`src/rtl/demux8_pkg.sv`:
```
// Shared types and constants for the 8-channel demux frame sequencer.
package demux8_pkg;

  localparam int NUM_CH = 8;
  localparam int SEL_W  = 3;

  typedef enum logic [1:0] {
    IDLE  = 2'd0,
    DRIVE = 2'd1,
    DONE  = 2'd2
  } state_t;

endpackage

```
`src/rtl/demux8_next_ch.sv`:
```
// Combinational channel finder: lowest set mask bit, either overall (first)
// or strictly above the current channel.
module demux8_next_ch
  import demux8_pkg::*;
(
  input  logic [NUM_CH-1:0] mask,
  input  logic [SEL_W-1:0]  ch,
  input  logic              first,
  output logic [SEL_W-1:0]  next_ch,
  output logic              found
);

  // Scanning downwards lets the lowest qualifying bit win.
  always_comb begin
    next_ch = '0;
    found   = 1'b0;
    for (int i = NUM_CH - 1; i >= 0; i--) begin
      if (mask[i] && (first || (i > int'(ch)))) begin
        next_ch = SEL_W'(i);
        found   = 1'b1;
      end
    end
  end

endmodule

```
`src/rtl/demux8_frame_seq.sv`:
```
// Frame sequencer: walks enabled channels in ascending order, holding each
// channel's select and data bit for HOLD_CYCLES cycles, then pulses frame_done.
module demux8_frame_seq
  import demux8_pkg::*;
#(
  parameter int HOLD_CYCLES = 4,
  parameter int CNT_W       = 8
) (
  input  logic        clk,
  input  logic        rst,
  input  logic        start,
  input  logic [7:0]  frame_in,
  input  logic [7:0]  chan_mask,
  output logic        busy,
  output logic        din,
  output logic        s2,
  output logic        s1,
  output logic        s0,
  output logic        sel_valid,
  output logic        frame_done
);

  state_t              state_q, state_d;
  logic [CNT_W-1:0]    cnt_q, cnt_d;
  logic [SEL_W-1:0]    ch_q, ch_d;
  logic [NUM_CH-1:0]   frame_q, frame_d;
  logic [NUM_CH-1:0]   mask_q, mask_d;
  logic                busy_q, busy_d;
  logic                din_q, din_d;
  logic                valid_q, valid_d;
  logic                done_q, done_d;

  logic                first;
  logic [NUM_CH-1:0]   search_mask;
  logic [SEL_W-1:0]    nxt_ch;
  logic                nxt_found;

  // In IDLE the search runs on the live mask so the first channel loads on the accepting edge.
  assign first       = (state_q == IDLE);
  assign search_mask = first ? chan_mask : mask_q;

  demux8_next_ch u_next_ch (
    .mask    (search_mask),
    .ch      (ch_q),
    .first   (first),
    .next_ch (nxt_ch),
    .found   (nxt_found)
  );

  always_ff @(posedge clk or posedge rst) begin
    if (rst) begin
      state_q <= IDLE;
    end else begin
      state_q <= state_d;
    end
  end

  always_comb begin
    state_d = state_q;
    cnt_d   = cnt_q;
    ch_d    = ch_q;
    frame_d = frame_q;
    mask_d  = mask_q;
    unique case (state_q)
      IDLE: begin
        if (start) begin
          frame_d = frame_in;
          mask_d  = chan_mask;
          if (nxt_found) begin
            state_d = DRIVE;
            ch_d    = nxt_ch;
            cnt_d   = CNT_W'(HOLD_CYCLES - 1);
          end else begin
            state_d = DONE;
          end
        end
      end
      DRIVE: begin
        if (cnt_q != '0) begin
          cnt_d = cnt_q - 1'b1;
        end else if (nxt_found) begin
          ch_d  = nxt_ch;
          cnt_d = CNT_W'(HOLD_CYCLES - 1);
        end else begin
          state_d = DONE;
        end
      end
      DONE: begin
        state_d = IDLE;
      end
      default: begin
        state_d = IDLE;
      end
    endcase
  end

  // Outputs are decoded from the next state so they appear registered, one edge after the decision.
  always_comb begin
    busy_d  = (state_d == DRIVE);
    valid_d = (state_d == DRIVE);
    done_d  = (state_d == DONE);
    din_d   = (state_d == DRIVE) ? frame_d[ch_d] : 1'b0;
  end

  always_ff @(posedge clk or posedge rst) begin
    if (rst) begin
      cnt_q   <= '0;
      ch_q    <= '0;
      frame_q <= '0;
      mask_q  <= '0;
      busy_q  <= 1'b0;
      din_q   <= 1'b0;
      valid_q <= 1'b0;
      done_q  <= 1'b0;
    end else begin
      cnt_q   <= cnt_d;
      ch_q    <= ch_d;
      frame_q <= frame_d;
      mask_q  <= mask_d;
      busy_q  <= busy_d;
      din_q   <= din_d;
      valid_q <= valid_d;
      done_q  <= done_d;
    end
  end

  assign busy       = busy_q;
  assign din        = din_q;
  assign s2         = ch_q[2];
  assign s1         = ch_q[1];
  assign s0         = ch_q[0];
  assign sel_valid  = valid_q;
  assign frame_done = done_q;

endmodule

```
`config.mk`:
```
export PLATFORM = ihp-sg13g2
export DESIGN_NAME = demux8_frame_seq
export DESIGN_NICKNAME = d
export VERILOG_FILES = /design/src/rtl/demux8_pkg.sv /design/src/rtl/demux8_next_ch.sv /design/src/rtl/demux8_frame_seq.sv
export SDC_FILE = /design/constraint.sdc
export NUM_CORES = 1
export LEC_CHECK = 0
export BUFFER_PORTS_ARGS = -buffer_cell sg13g2_buf_2
export CORE_MARGIN = 24
export CORE_UTILIZATION = 61
export DETAILED_ROUTE_END_ITERATION = 16
export PLACE_DENSITY_LB_ADDON = 0.2
export SETUP_SLACK_MARGIN = 0.5
export SYNTH_ARGS = -nofsm -noshare
export SYNTH_HDL_FRONTEND = slang
export SYNTH_HIERARCHICAL = 1
export SYNTH_SLANG_ARGS = --single-unit
```
`constraint.sdc`:
```
create_clock -name clk -period 5.4 [get_ports clk]
set_input_delay 0.54 -clock clk [delete_from_list [all_inputs] [get_ports clk]]
set_output_delay 0.54 -clock clk [all_outputs]
set_load 0.1 [all_outputs]
```
Word level (Yosys, flattened, before mapping)
Index checks and enable logic that the tools add are counted.
{ "word_totals": {"reg_bits": 32, "latchBits": 0, "mem_bits_rw": 0, "mem_bits_ro": 0, "output_inout_bits": 7, "wordCells": 76, "n_memories": 0} }
{ "op_classes": {"addsub": 1, "mul": 0, "n_div": 0, "magnitude_cmp": 8, "eq_ne": 4, "n_shift": 0, "n_mux": 35, "bitwise": 0, "n_reduce_logical": 20} }
{ "op_table": {"columns": ["op", "n"], "rows": [
  ["8-bit 2-to-1 mux", 6],
  ["3-bit 2-to-1 mux", 11],
  ["8-bit case mux with 2 select lines", 1],
  ["3-bit greater-than comparator, first input constant", 4],
  ["1-bit 2-to-1 mux", 10],
  ["1-bit logical AND", 8],
  ["2-bit 2-to-1 mux", 4],
  ["8-bit nonzero test", 1],
  ["8-bit by 1-bit subtractor with 8-bit output, second input constant", 1],
  ["1-bit logical OR", 7],
  ["2-bit by 3-bit greater-than comparator with 1-bit output, first input constant", 2],
  ["3-bit case mux with 2 select lines", 1],
  ["2-bit by 1-bit equality test with 1-bit output, second input constant", 2],
  ["3-bit by 4-bit < comparator with 1-bit output, second input constant", 1],
  ["2-bit case mux with 2 select lines", 1],
  ["2-bit AND reduction", 2],
  ["1-bit binary-select mux with 3-bit select", 1],
  ["1-bit by 3-bit greater-than comparator with 1-bit output, first input constant", 1],
  ["2-bit equality test, second input constant", 1],
  ["2-bit logical NOT", 1],
  ["2-bit by 1-bit inequality test with 1-bit output, second input constant", 1],
  ["2-bit nonzero test", 1]
]} }

Longest topological paths before layout
Gate-level depths: netlist of the first run.
{ "logic_depth": {"ltp_word": 17, "depth_mapped": 16} }

Modules after synthesis
The synthesis of the first run kept the hierarchy.
{ "modules_own_cells": {"columns": ["module", "instances", "cells_per_inst", "area_per_inst_um2", "seq_area_each_um2"], "rows": [
  ["demux8_frame_seq", 1, 141, 2792.2, 1469.7],
  ["demux8_next_ch", 1, 43, 402.7, 0.0]
]} }

Worst setup path after synthesis of the first run
Ideal clock, no wire load.
{ "synth_path": {"kind": "reg2reg", "start": "register, netlist name sel_valid", "end": "register din_q, in the netlist din", "setup_ns": 0.126, "t_arrival_ns": 2.200, "slack_ns": 3.073, "stages_incl_launch_ff": 17, "n_path_buf": 2, "synth_period_minus_slack_ns": 2.327, "cell_sequence": "dfrbpq_1 > or2_1 > buf_4 > inv_4 > mux2_1 > nor2b_1 > o21ai_1 > and3_1 > nand4_1 > nand2_1 > o21ai_1 > nand3_1 > nand3_1 > buf_2 > mux2_1 > a22oi_1 > a21oi_1"} }
{ "synth_rtl": {"columns": ["item", "line", "rtl"], "rows": [
  ["to (signal assigned)", "demux8_frame_seq.sv:121", "din_q <= din_d;"],
  ["to (decl)", "demux8_frame_seq.sv:29", "logic din_q, din_d;"]
]} }

==> results of run 1 <==
==> cells by family (layout without fill, tap and decap cells) <==
family	after synthesis	in the layout	share of synthesized area
muxes	35	35	0.2005
DFF	30	30	0.4600
and+or+nand+nor	64	64	0.1817
buffers and inverters	16	58	0.03975
AOI/OAI and AO/OA	39	39	0.1181
==> stage by stage <==
stage | utilization | instance area (um2) | setup WS (ns) | std cells
3_3_place_gp | 0.7026 | 3442 | 3.166 | 215
6_report | 0.7315 | 3583 | 2.995 | 226
5_1_grt | 0.7315 | 3583 | 2.737 | 226
4_1_cts | 0.7315 | 3583 | 3.029 | 226
2_1_floorplan | - | 3195 | 3.073 | 184
3_5_place_dp | 0.7026 | 3442 | 3.039 | 215
==> path summary, 6_finish.rpt <==
path,startpoint,to
worst max-delay path,frame_done,din
worst max register to register,frame_done,din
worst min-delay path,cnt_q[7],cnt_q[7]
max in group asynchronous,rst,cnt_q[0]
worst min register to register,cnt_q[7],cnt_q[7]
min in group asynchronous,rst,mask_q[1]
==> synthesized netlist by cell type (4+ instances only) <==
cell             instances  share of area
sg13g2_inv_1             9          0.015
sg13g2_and2_1            5          0.014
sg13g2_nand3_1           5          0.014
sg13g2_nor2_1            9          0.020
sg13g2_or2_1             5          0.014
sg13g2_a22oi_1           5          0.017
sg13g2_mux2_1           32           0.18
sg13g2_a21o_1            4          0.016
sg13g2_nor2b_1          11          0.031
sg13g2_nand2_1          11          0.025
sg13g2_dfrbpq_1         30           0.46
sg13g2_o21ai_1          21          0.060
sg13g2_nand2b_1          6          0.017
sg13g2_a21oi_1           9          0.026
==> flip-flops by register name, indices dropped and copies added, names as in the netlist <==
name	cells
ch_q	3
cnt_q	8
din	1
frame_done	1
frame_q	8
mask_q	8
sel_valid	1
==> power breakdown <==
group | internal [uW] | switching (uW) | total (uW)
clock network | 61.9 | 53.4 | 115
logic | 259 | 316 | 574
registers | 427 | 35.7 | 463
==> layer usage <==
metal	GRT usage	wire length, um	part of all wire	up-vias
Metal5	0	27	0.0047	-
Metal4	0.003632	349	0.061	5
Metal3	0.08999	2476	0.43	55
Metal2	0.1482	2869	0.50	651
Metal1	-	-	-	754
==> worst max-delay path, cell delays in order (launching register included) <==
cell and delay (ns):
sg13g2_dfrbpq_1 0.25, sg13g2_or2_1 0.14, sg13g2_buf_1 0.22, sg13g2_mux2_1 0.25, sg13g2_nand2b_1 0.06, sg13g2_a21oi_1 0.06
sg13g2_o21ai_1 0.17, sg13g2_nand4_1 0.24, sg13g2_nand2_1 0.13, sg13g2_o21ai_1 0.09, sg13g2_nand3_1 0.07, sg13g2_nand3_1 0.25
sg13g2_mux2_1 0.20, sg13g2_a22oi_1 0.09, sg13g2_a21oi_1 0.07
==> final cells by class <==
cell class | count | area (um2)
Fill cell | 229 | 1315
Clock buffer | 9 | 130.6
Sequential cell | 30 | 1470
Clock inverter | 2 | 10.89
Inverter | 10 | 59.88
Timing Repair Buffer | 37 | 313.9
Multi-Input combinational cell | 138 | 1598
==> impl_metrics.tcl, run 1 <==
set metrics [dict create \
    die_w_um 120.4 \
    num_vias 1465 \
    worst-setup-path-type "register to register" \
    register_bit_count_reported_by_yosys 30 \
    fp.dieArea_mm2 0.01449 \
    drv_fanout 0 \
    fin_hold_ws_ns 0.3083 \
    final.min_clock_period_ns 2.405 \
    cts-buffers-inserted 9 \
    final-setup-viol-count 0 \
    syn-num-nets 203 \
    postCtsSetupBuffers 0 \
    post_route_cells_drive_above_1_share 0.1814 \
    nature_of_the_critical_path_endpoint "register" \
    grt_use_total 0.05868 \
    worstPathRequired_ns 5.49 \
    postSynthAreaPerCell_um2 17.36 \
    reg2reg_setup_slack_ns 3.00 \
    drt_wl_total_um 5723 \
    layout.cells.most_common "sg13g2_mux2_1" \
    via_per_inst 6.482 \
    power.static_leakage_uw 0.1039 \
    crit_fanout 8 \
    placement.io_buffers 25 \
    first_global_vias 1456 \
    cp_startpoint_kind "register" \
    synth_cells 184 \
    yosys_warnings 4 \
    start_util 0.6522 \
    post_synth_num_cell_types 27 \
    worstHoldPathType "register to register" \
    max_slew.worst_pin.slew_ns 0.2657 \
    drv_slew 0 \
    dr.first_iter.drc_count 124 \
    worst-endpoint-arrival_ns 2.50 \
    ys_dominant_reg_cell "sg13g2_dfrbpq_1" \
    cts.clk_slew.worst_paths_ns 0.04 \
    rows 18 \
    ios 26 \
    num-nets-final 245 \
    rsz0062_at_grt "false" \
    outcome "complete, no violations" \
    max_slew_margin 0.8940 \
    number_of_buffers_inserted_by_hold_repair_at_cts 0 \
    synth-seq-area-share 0.4600 \
    drt.antenna.violating_nets 0 \
    first_drt_pass_iteration_count 4 \
    final.setup.tns_ns 0 \
    area.growth.synth_to_final_pct 12.15 \
    clockBufferDepth 2 \
    die_height_um 120.4 \
    grt_start_max_net_pins 9 \
    place.detailed.hpwl_um 4527 \
    p_total_uw 1153 \
    grt_first_pass_wirelength_um 8964 \
    globalplace.congestion 0.5271 \
    htreeDepth 3 \
    fin_skew_ns 0.008298 \
    drv.max_cap_violation_count 0 \
    antenna_found_initial 0 \
    detail_route.drc_violations 0 \
    post_cts.resized_instances 0 \
    vdd.ir_drop.worst_v 0.001694 \
    tapCellCount 0 \
    clock_latency_ns 0.22 \
    num_antenna_cells 0 \
    power.density_mw_per_mm2 321.7 \
    gr-total-overflow 0 \
    timing.hold.worst_path_depth 1 \
    final_cell_mix "sg13g2_mux2_1 (32), sg13g2_dfrbpq_1 (30), sg13g2_buf_2 (25)" \
    drt-wirelength-per-cell_um 25.32 \
    hold_viol 0 \
    max_clock_freq_mhz 415.8 \
    post-route-period-util 0.4454 \
    clock_tree_from_tritoncts "done" \
    sink_count_of_the_clock_tree 30 \
    floorplan.core_area_mm2 0.004899 \
    worst_r2r_path_depth 14 \
    syn_area_mm2 0.003195 \
    root_buffer "sg13g2_buf_4" \
]
Note: power is estimated with default switching activity, not from simulation.
==> run 2: changes to the inputs <==
ABC_AREA = 1   (was unset)
CORE_UTILIZATION = 51   (was 61)
clock period = 2.2 ns   (was 5.4 ns; I/O delays follow)
==> run 2 against run 1 <==
Via count grew 10%; sequential power is 56% higher; area after synthesis fell by 5.2%; non-clock buffer count up 20; sequential share of layout area down 1.6 points; synthesized cell count rose by 20%; critical path depth increased by 4; combinational power fell by 96%; sequential cell count is the same; clock skew increased by 0.0053 ns; design area is 4.3% higher; register-to-register slack worse by 2.5 ns.
==> impl_metrics.tcl, run 2 <==
set metrics [dict create \
    outcome "complete, no violations" \
    ys_dominant_reg_cell "sg13g2_dfrbpq_1" \
    final-setup-viol-count 0 \
    drt-wirelength-per-cell_um 19.80 \
    grt_start_max_net_pins 9 \
    clock_tree_from_tritoncts "done" \
    rows 19 \
    final_core_occ 0.6773 \
    power.density_mw_per_mm2 284.9 \
    internal-power_uw 911.7 \
    place.detailed.hpwl_um 4061 \
    worstPathRequired_ns 2.30 \
    layout.cells.most_common "sg13g2_inv_1" \
    synth_top_cells_by_area "sg13g2_dfrbpq_1 (49%), sg13g2_o21ai_1 (8.7%), sg13g2_nand2_1 (7.7%), sg13g2_nand3_1 (6.6%), sg13g2_inv_1 (5.9%)" \
    syn-num-nets 239 \
    post-route-period-util 0.7645 \
    multi_input_comb_area_mm2 0.001384 \
    tapCellCount 0 \
    area.growth.synth_to_final_pct 23.37 \
    grt_first_pass_wirelength_um 8661 \
    antenna_found_initial 0 \
    root_buffer "sg13g2_buf_4" \
    worst-endpoint-arrival_ns 1.78 \
    synth_top_area_share 0.4853 \
    register_bit_count_reported_by_yosys 30 \
    worstHoldPathType "primary input to register" \
    power.net_switching_uw 152.6 \
    share_clk_of_total_power 0.298 \
    first_global_vias 1536 \
    floorplan.core_area_mm2 0.005516 \
    drv.max_cap_violation_count 0 \
    reg2reg_setup_slack_ns 0.52 \
    cts.clk_slew.worst_paths_ns 0.05 \
    sink_count_of_the_clock_tree 30 \
    drt_wl_total_um 5702 \
    layout.area.seq_mm2 0.001473 \
    fp.dieArea_mm2 0.01564 \
    synth-seq-area-share 0.4853 \
    final.setup.tns_ns 0 \
    gr-total-overflow 0 \
    drt.antenna.violating_nets 0 \
    placement.io_buffers 25 \
    fin_skew_ns 0.01356 \
    crit_fanout 8 \
    clock_latency_ns 0.23 \
    largest_registers "cnt_q x8, frame_q x8, mask_q x8" \
    dr.first_iter.drc_count 179 \
    die_height_um 125.1 \
    cell_type_with_the_largest_total_area_after_synthesis "sg13g2_dfrbpq_1" \
    hold_viol 0 \
    comb_power_share 0.021 \
    power_switching_share 0.1434 \
    grt_use_total 0.04933 \
    rsz0062_at_grt "true" \
    max_clock_freq_mhz 594.6 \
    max_slew.worst_pin.slew_ns 0.3544 \
    drv_slew 0 \
    cp_startpoint_kind "register" \
    final_cell_mix "sg13g2_inv_1 (34), sg13g2_buf_1 (33), sg13g2_o21ai_1 (29)" \
    synth_cells 220 \
    ios 26 \
    globalplace.congestion 0.4803 \
    vdd.ir_drop.worst_v 0.003451 \
    die_w_um 125.1 \
    nature_of_the_critical_path_endpoint "register" \
    post_synth_num_cell_types 19 \
    synth_most_common_cell "sg13g2_inv_1" \
    post_route_cells_drive_above_1_share 0.2431 \
    htreeDepth 3 \
    num_antenna_cells 0 \
    final.min_clock_period_ns 1.682 \
    yosys_warnings 4 \
    worst-setup-path-type "register to register" \
    via_per_inst 5.597 \
    cts-buffers-inserted 9 \
    drv_fanout 0 \
    num_vias 1612 \
    num-nets-final 302 \
    share_seq_of_total_power 0.681 \
    max_slew_margin 0.8587 \
    syn_area_mm2 0.003028 \
    clockBufferDepth 2 \
    postSynthAreaPerCell_um2 13.76 \
    start_util 0.5490 \
    num-fill-cells 283 \
    first_drt_pass_iteration_count 4 \
    synth.top_cells.by_count "sg13g2_inv_1 (33), sg13g2_nand2_1 (32), sg13g2_dfrbpq_1 (30), sg13g2_o21ai_1 (29), sg13g2_nand3_1 (22)" \
    detail_route.drc_violations 0 \
    power.static_leakage_uw 0.1333 \
]
## run 2: cell families after synthesis
| kind of cell | count (synthesis) | share of synthesized area |
|---|---|---|
| AO/OA/AOI/OAI | 44 | 0.1360 |
| XOR/XNOR | 1 | 0.004793 |
| buffers and inverters | 39 | 0.07490 |
| flip-flops | 30 | 0.4853 |
| AND/OR/NAND/NOR | 106 | 0.2990 |
## run 2: layout make-up
type,instances,share of cell area
Timing Repair Buffer,57,0.1340
Clock inverter,2,0.002914
Inverter,34,0.05342
Clock buffer,14,0.04468
Multi-Input combinational cell,151,0.3706
Sequential cell,30,0.3944
## run 2: layer usage
metal	share of wire	wire length, um	vias to the layer above	global-route usage
Metal3	0.41	2317	62	0.07629
Metal4	0.054	310	2	0.0008870
Metal1	-	-	854	-
Metal5	0.0028	16	-	0
Metal2	0.54	3058	694	0.1260
## run 2: timing repair
action	in CTS	in global routing
pin swaps	2	16
setup endpoints to repair	3	3
setup buffers	2	19
endpoints found under the hold margin	0	0
cloned	0	0
hold buffers	0	0
resized for setup	1	17
## run 2: through the flow
step	hold WS [ns]	instance area [um2]	power (uW)	setup WS (ns)	instances
4_1_cts	0.1772	3514	1071	0.5847	269
3_5_place_dp	0.2650	3311	754.8	0.3751	251
6_report	0.1879	3736	1064	0.5181	288
2_1_floorplan	0.2491	3057	740.1	0.4934	220
3_3_place_gp	0.2633	3311	754.5	0.4424	251
5_1_grt	0.1683	3736	1096	0.3445	288
## run 2: final timing paths
| kind | startpoint | to | cells after the start |
|---|---|---|---|
| worst max-delay path | frame_done | din | 18 |
| worst min-delay path | chan_mask[5] | mask_q[5] | 3 |
| worst max register to register | frame_done | din | 18 |
| worst min register to register | cnt_q[7] | cnt_q[7] | 2 |
| max in group asynchronous | rst | ch_q[1] | 4 |
| min in group asynchronous | rst | sel_valid | 2 |
## run 2: power groups by stage
stage	Sequential, uW	Combinational (uW)	Clock, uW
5_1_grt	724	24.7	348
4_1_cts	724	22.3	324
3_5_place_dp	733	22.2	0
6_report	724	22.5	317
2_1_floorplan	733	7.40	0
3_3_place_gp	733	21.9	0
## run 2: critical path, cell delays in order, from the launching register on
cell and delay (ns):
sg13g2_dfrbpq_2 0.20, sg13g2_nor2_2 0.11, sg13g2_buf_8 0.11, sg13g2_buf_2 0.08, sg13g2_nor2_1 0.03, sg13g2_a21oi_1 0.08
sg13g2_nand2_1 0.10, sg13g2_nand2_1 0.08, sg13g2_nor2_2 0.05, sg13g2_nand2_2 0.04, sg13g2_inv_2 0.03, sg13g2_nor2_2 0.08
sg13g2_nand3_1 0.11, sg13g2_buf_4 0.11, sg13g2_buf_1 0.07, sg13g2_nand3_1 0.04, sg13g2_nand3_1 0.09, sg13g2_nand3_1 0.06
sg13g2_nor2b_1 0.09
==> run 3: changes to the inputs <==
clock period = 1.5 ns   (was 2.2 ns; I/O delays follow)
==> run 3 against run 2 <==
The flow now finishes with violations (setup timing); sequential power up 46%; largest cell class unchanged; via count up 9.9%; clock power up 46%.
==> impl_metrics.tcl, run 3 (same netlist as run 2, synthesis figures left out) <==
set metrics [dict create \
    outcome "finished, violations left" \
    failing_checks "setup timing" \
    num_vias 1772 \
    htreeDepth 3 \
    place.detailed.hpwl_um 4360 \
    worst-setup-path-type "register to register" \
    worstPathRequired_ns 1.60 \
    drt.antenna.violating_nets 0 \
    finish.instance_area_mm2 0.004347 \
    largest_registers "cnt_q x8, frame_q x8, mask_q x8" \
    comb_power_share 0.021 \
    max_clock_freq_mhz 602.4 \
    first_global_vias 1735 \
    share_clk_of_total_power 0.298 \
    worst-endpoint-arrival_ns 1.76 \
    tapCellCount 0 \
    grt_use_total 0.05816 \
    detail_route.drc_violations 0 \
    drt_wl_total_um 6496 \
    root_buffer "sg13g2_buf_4" \
    floorplan.core_area_mm2 0.005516 \
    cts.clk_slew.worst_paths_ns 0.04 \
    placedInstanceArea_mm2 0.003580 \
    post-route-period-util 1.107 \
    die_w_um 125.1 \
    drv.max_cap_violation_count 0 \
    clock_latency_ns 0.22 \
    drt-wirelength-per-cell_um 19.45 \
    crit_fanout 6 \
    first_drt_pass_iteration_count 4 \
    place_worst_setup_slack_ns -0.08372 \
    sink_count_of_the_clock_tree 30 \
    gr-total-overflow 0 \
    fp.dieArea_mm2 0.01564 \
    final.min_clock_period_ns 1.660 \
    num-nets-final 348 \
    area.growth.synth_to_final_pct 43.56 \
    rsz0062_at_grt "true" \
    final_cell_mix "sg13g2_buf_1 (58), sg13g2_buf_2 (40), sg13g2_inv_1 (34)" \
    internal-power_uw 1337 \
    p_total_uw 1560 \
    vdd.ir_drop.worst_v 0.002872 \
    ios 26 \
    metal4RoutedLength_um 278 \
    dr.first_iter.drc_count 101 \
    drv_slew 0 \
    die_height_um 125.1 \
    place_inst 281 \
    final_cells 334 \
    final.setup.worst_slack_ns -0.1599 \
    power.density_mw_per_mm2 358.8 \
    antenna_found_initial 0 \
    power_switching_share 0.1426 \
    metal3_wirelength_um 2464 \
    wl_metal2_um 3752 \
    power.static_leakage_uw 0.1090 \
    fin_skew_ns 0.008226 \
    layout.cells.most_common "sg13g2_buf_1" \
    max_slew.worst_pin.slew_ns 0.2225 \
    clock_tree_from_tritoncts "done" \
    globalplace.congestion 0.4821 \
    num_antenna_cells 0 \
    grt_first_pass_wirelength_um 10170 \
    final-setup-viol-count 9 \
    power.net_switching_uw 222.4 \
    start_util 0.5490 \
    via_per_inst 5.305 \
    cp_startpoint_kind "register" \
    post_route_cells_drive_above_1_share 0.3084 \
    drv_fanout 0 \
    hold_viol 0 \
    share_seq_of_total_power 0.681 \
    grt_start_max_net_pins 9 \
    worstHoldPathType "primary input to register" \
    nature_of_the_critical_path_endpoint "register" \
    clockBufferDepth 2 \
    max_slew_margin 0.9113 \
    cts-buffers-inserted 9 \
    rows 19 \
    placement.io_buffers 25 \
]
-- run 3: cell count changes in the layout (fill, tap and decap cells not counted), moves of 4 or more --
cell and delta:
sg13g2_buf_1 +25, sg13g2_buf_2 +14, sg13g2_a21oi_1 -5, sg13g2_a21oi_2 +5, sg13g2_nand2_1 -5, sg13g2_nand2_2 +5
sg13g2_buf_16 +4
-- run 3: path summary, 6_finish.rpt --
path / start / end / slack (ns) / cells past startpoint
min reg2reg: cnt_q[7] / cnt_q[7] / 0.29 / 2
max in group asynchronous: rst / mask_q[7] / 0.95 / 3
min in group asynchronous: rst / frame_q[4] / 0.26 / 2
max reg2reg: sel_valid / din / -0.16 / 18
max: sel_valid / din / -0.16 / 18
min: chan_mask[4] / mask_q[4] / 0.13 / 3
-- run 3: final cells by class --
cell class	count	area (um2)
clock buffer	14	166.9
multi-input combinational	151	1435
inverter	34	199.6
sequential	30	1473
clock inverter	2	10.89
fill	230	1168
timing repair buffer	103	1061
-- run 3: critical path: stages (launching register included) --
cell	delay, ns
sg13g2_dfrbpq_2	0.19
sg13g2_nor2_2	0.12
sg13g2_buf_8	0.11
sg13g2_inv_8	0.02
sg13g2_nand2_2	0.06
sg13g2_buf_1	0.08
sg13g2_nand3_1	0.11
sg13g2_nand2_2	0.07
sg13g2_nor2_2	0.04
sg13g2_nand2_2	0.04
sg13g2_inv_2	0.03
sg13g2_nor2_2	0.08
sg13g2_nand3_1	0.11
sg13g2_buf_4	0.11
sg13g2_buf_1	0.08
sg13g2_nand3_1	0.04
sg13g2_nand3_1	0.08
sg13g2_nand3_1	0.06
sg13g2_nor2b_1	0.10
-- run 3: repair_timing --
action                                  in CTS  in global routing
setup buffers                               26                 11
gates cloned                                 0                  0
endpoints found under the setup margin      28                 30
pin swaps                                   19                 16
resized for setup                           33                 22
hold buffers                                 0                  0
-- run 3: per-stage QoR --
| stage | setup TNS [ns] | hold WS, ns | util |
|---|---|---|---|
| 2_1_floorplan | -0.2904 | 0.2491 | - |
| 3_3_place_gp | -0.009665 | 0.2633 | 0.6490 |
| 3_5_place_dp | -0.08372 | 0.2788 | 0.6490 |
| 4_1_cts | -0.1830 | 0.1125 | 0.7618 |
| 5_1_grt | -2.195 | 0.1110 | 0.7882 |
| 6_report | -0.6571 | 0.1271 | 0.7882 |
-- run 3: per-layer routing --
metal,GRT usage,vias to the layer above,share of wire
Metal1,-,948,-
Metal2,0.1614,774,0.58
Metal3,0.08084,50,0.38
Metal4,0,0,0.043
Metal5,0,-,0
-- run 3: power groups by stage --
| stage | logic, uW | registers (uW) | clock network (uW) |
|---|---|---|---|
| 6_report | 32.9 | 1060 | 464 |
| 2_1_floorplan | 10.8 | 1070 | 0 |
| 4_1_cts | 32.5 | 1060 | 475 |
| 3_5_place_dp | 31.8 | 1070 | 0 |
| 5_1_grt | 36.1 | 1060 | 513 |
| 3_3_place_gp | 31.6 | 1070 | 0 |
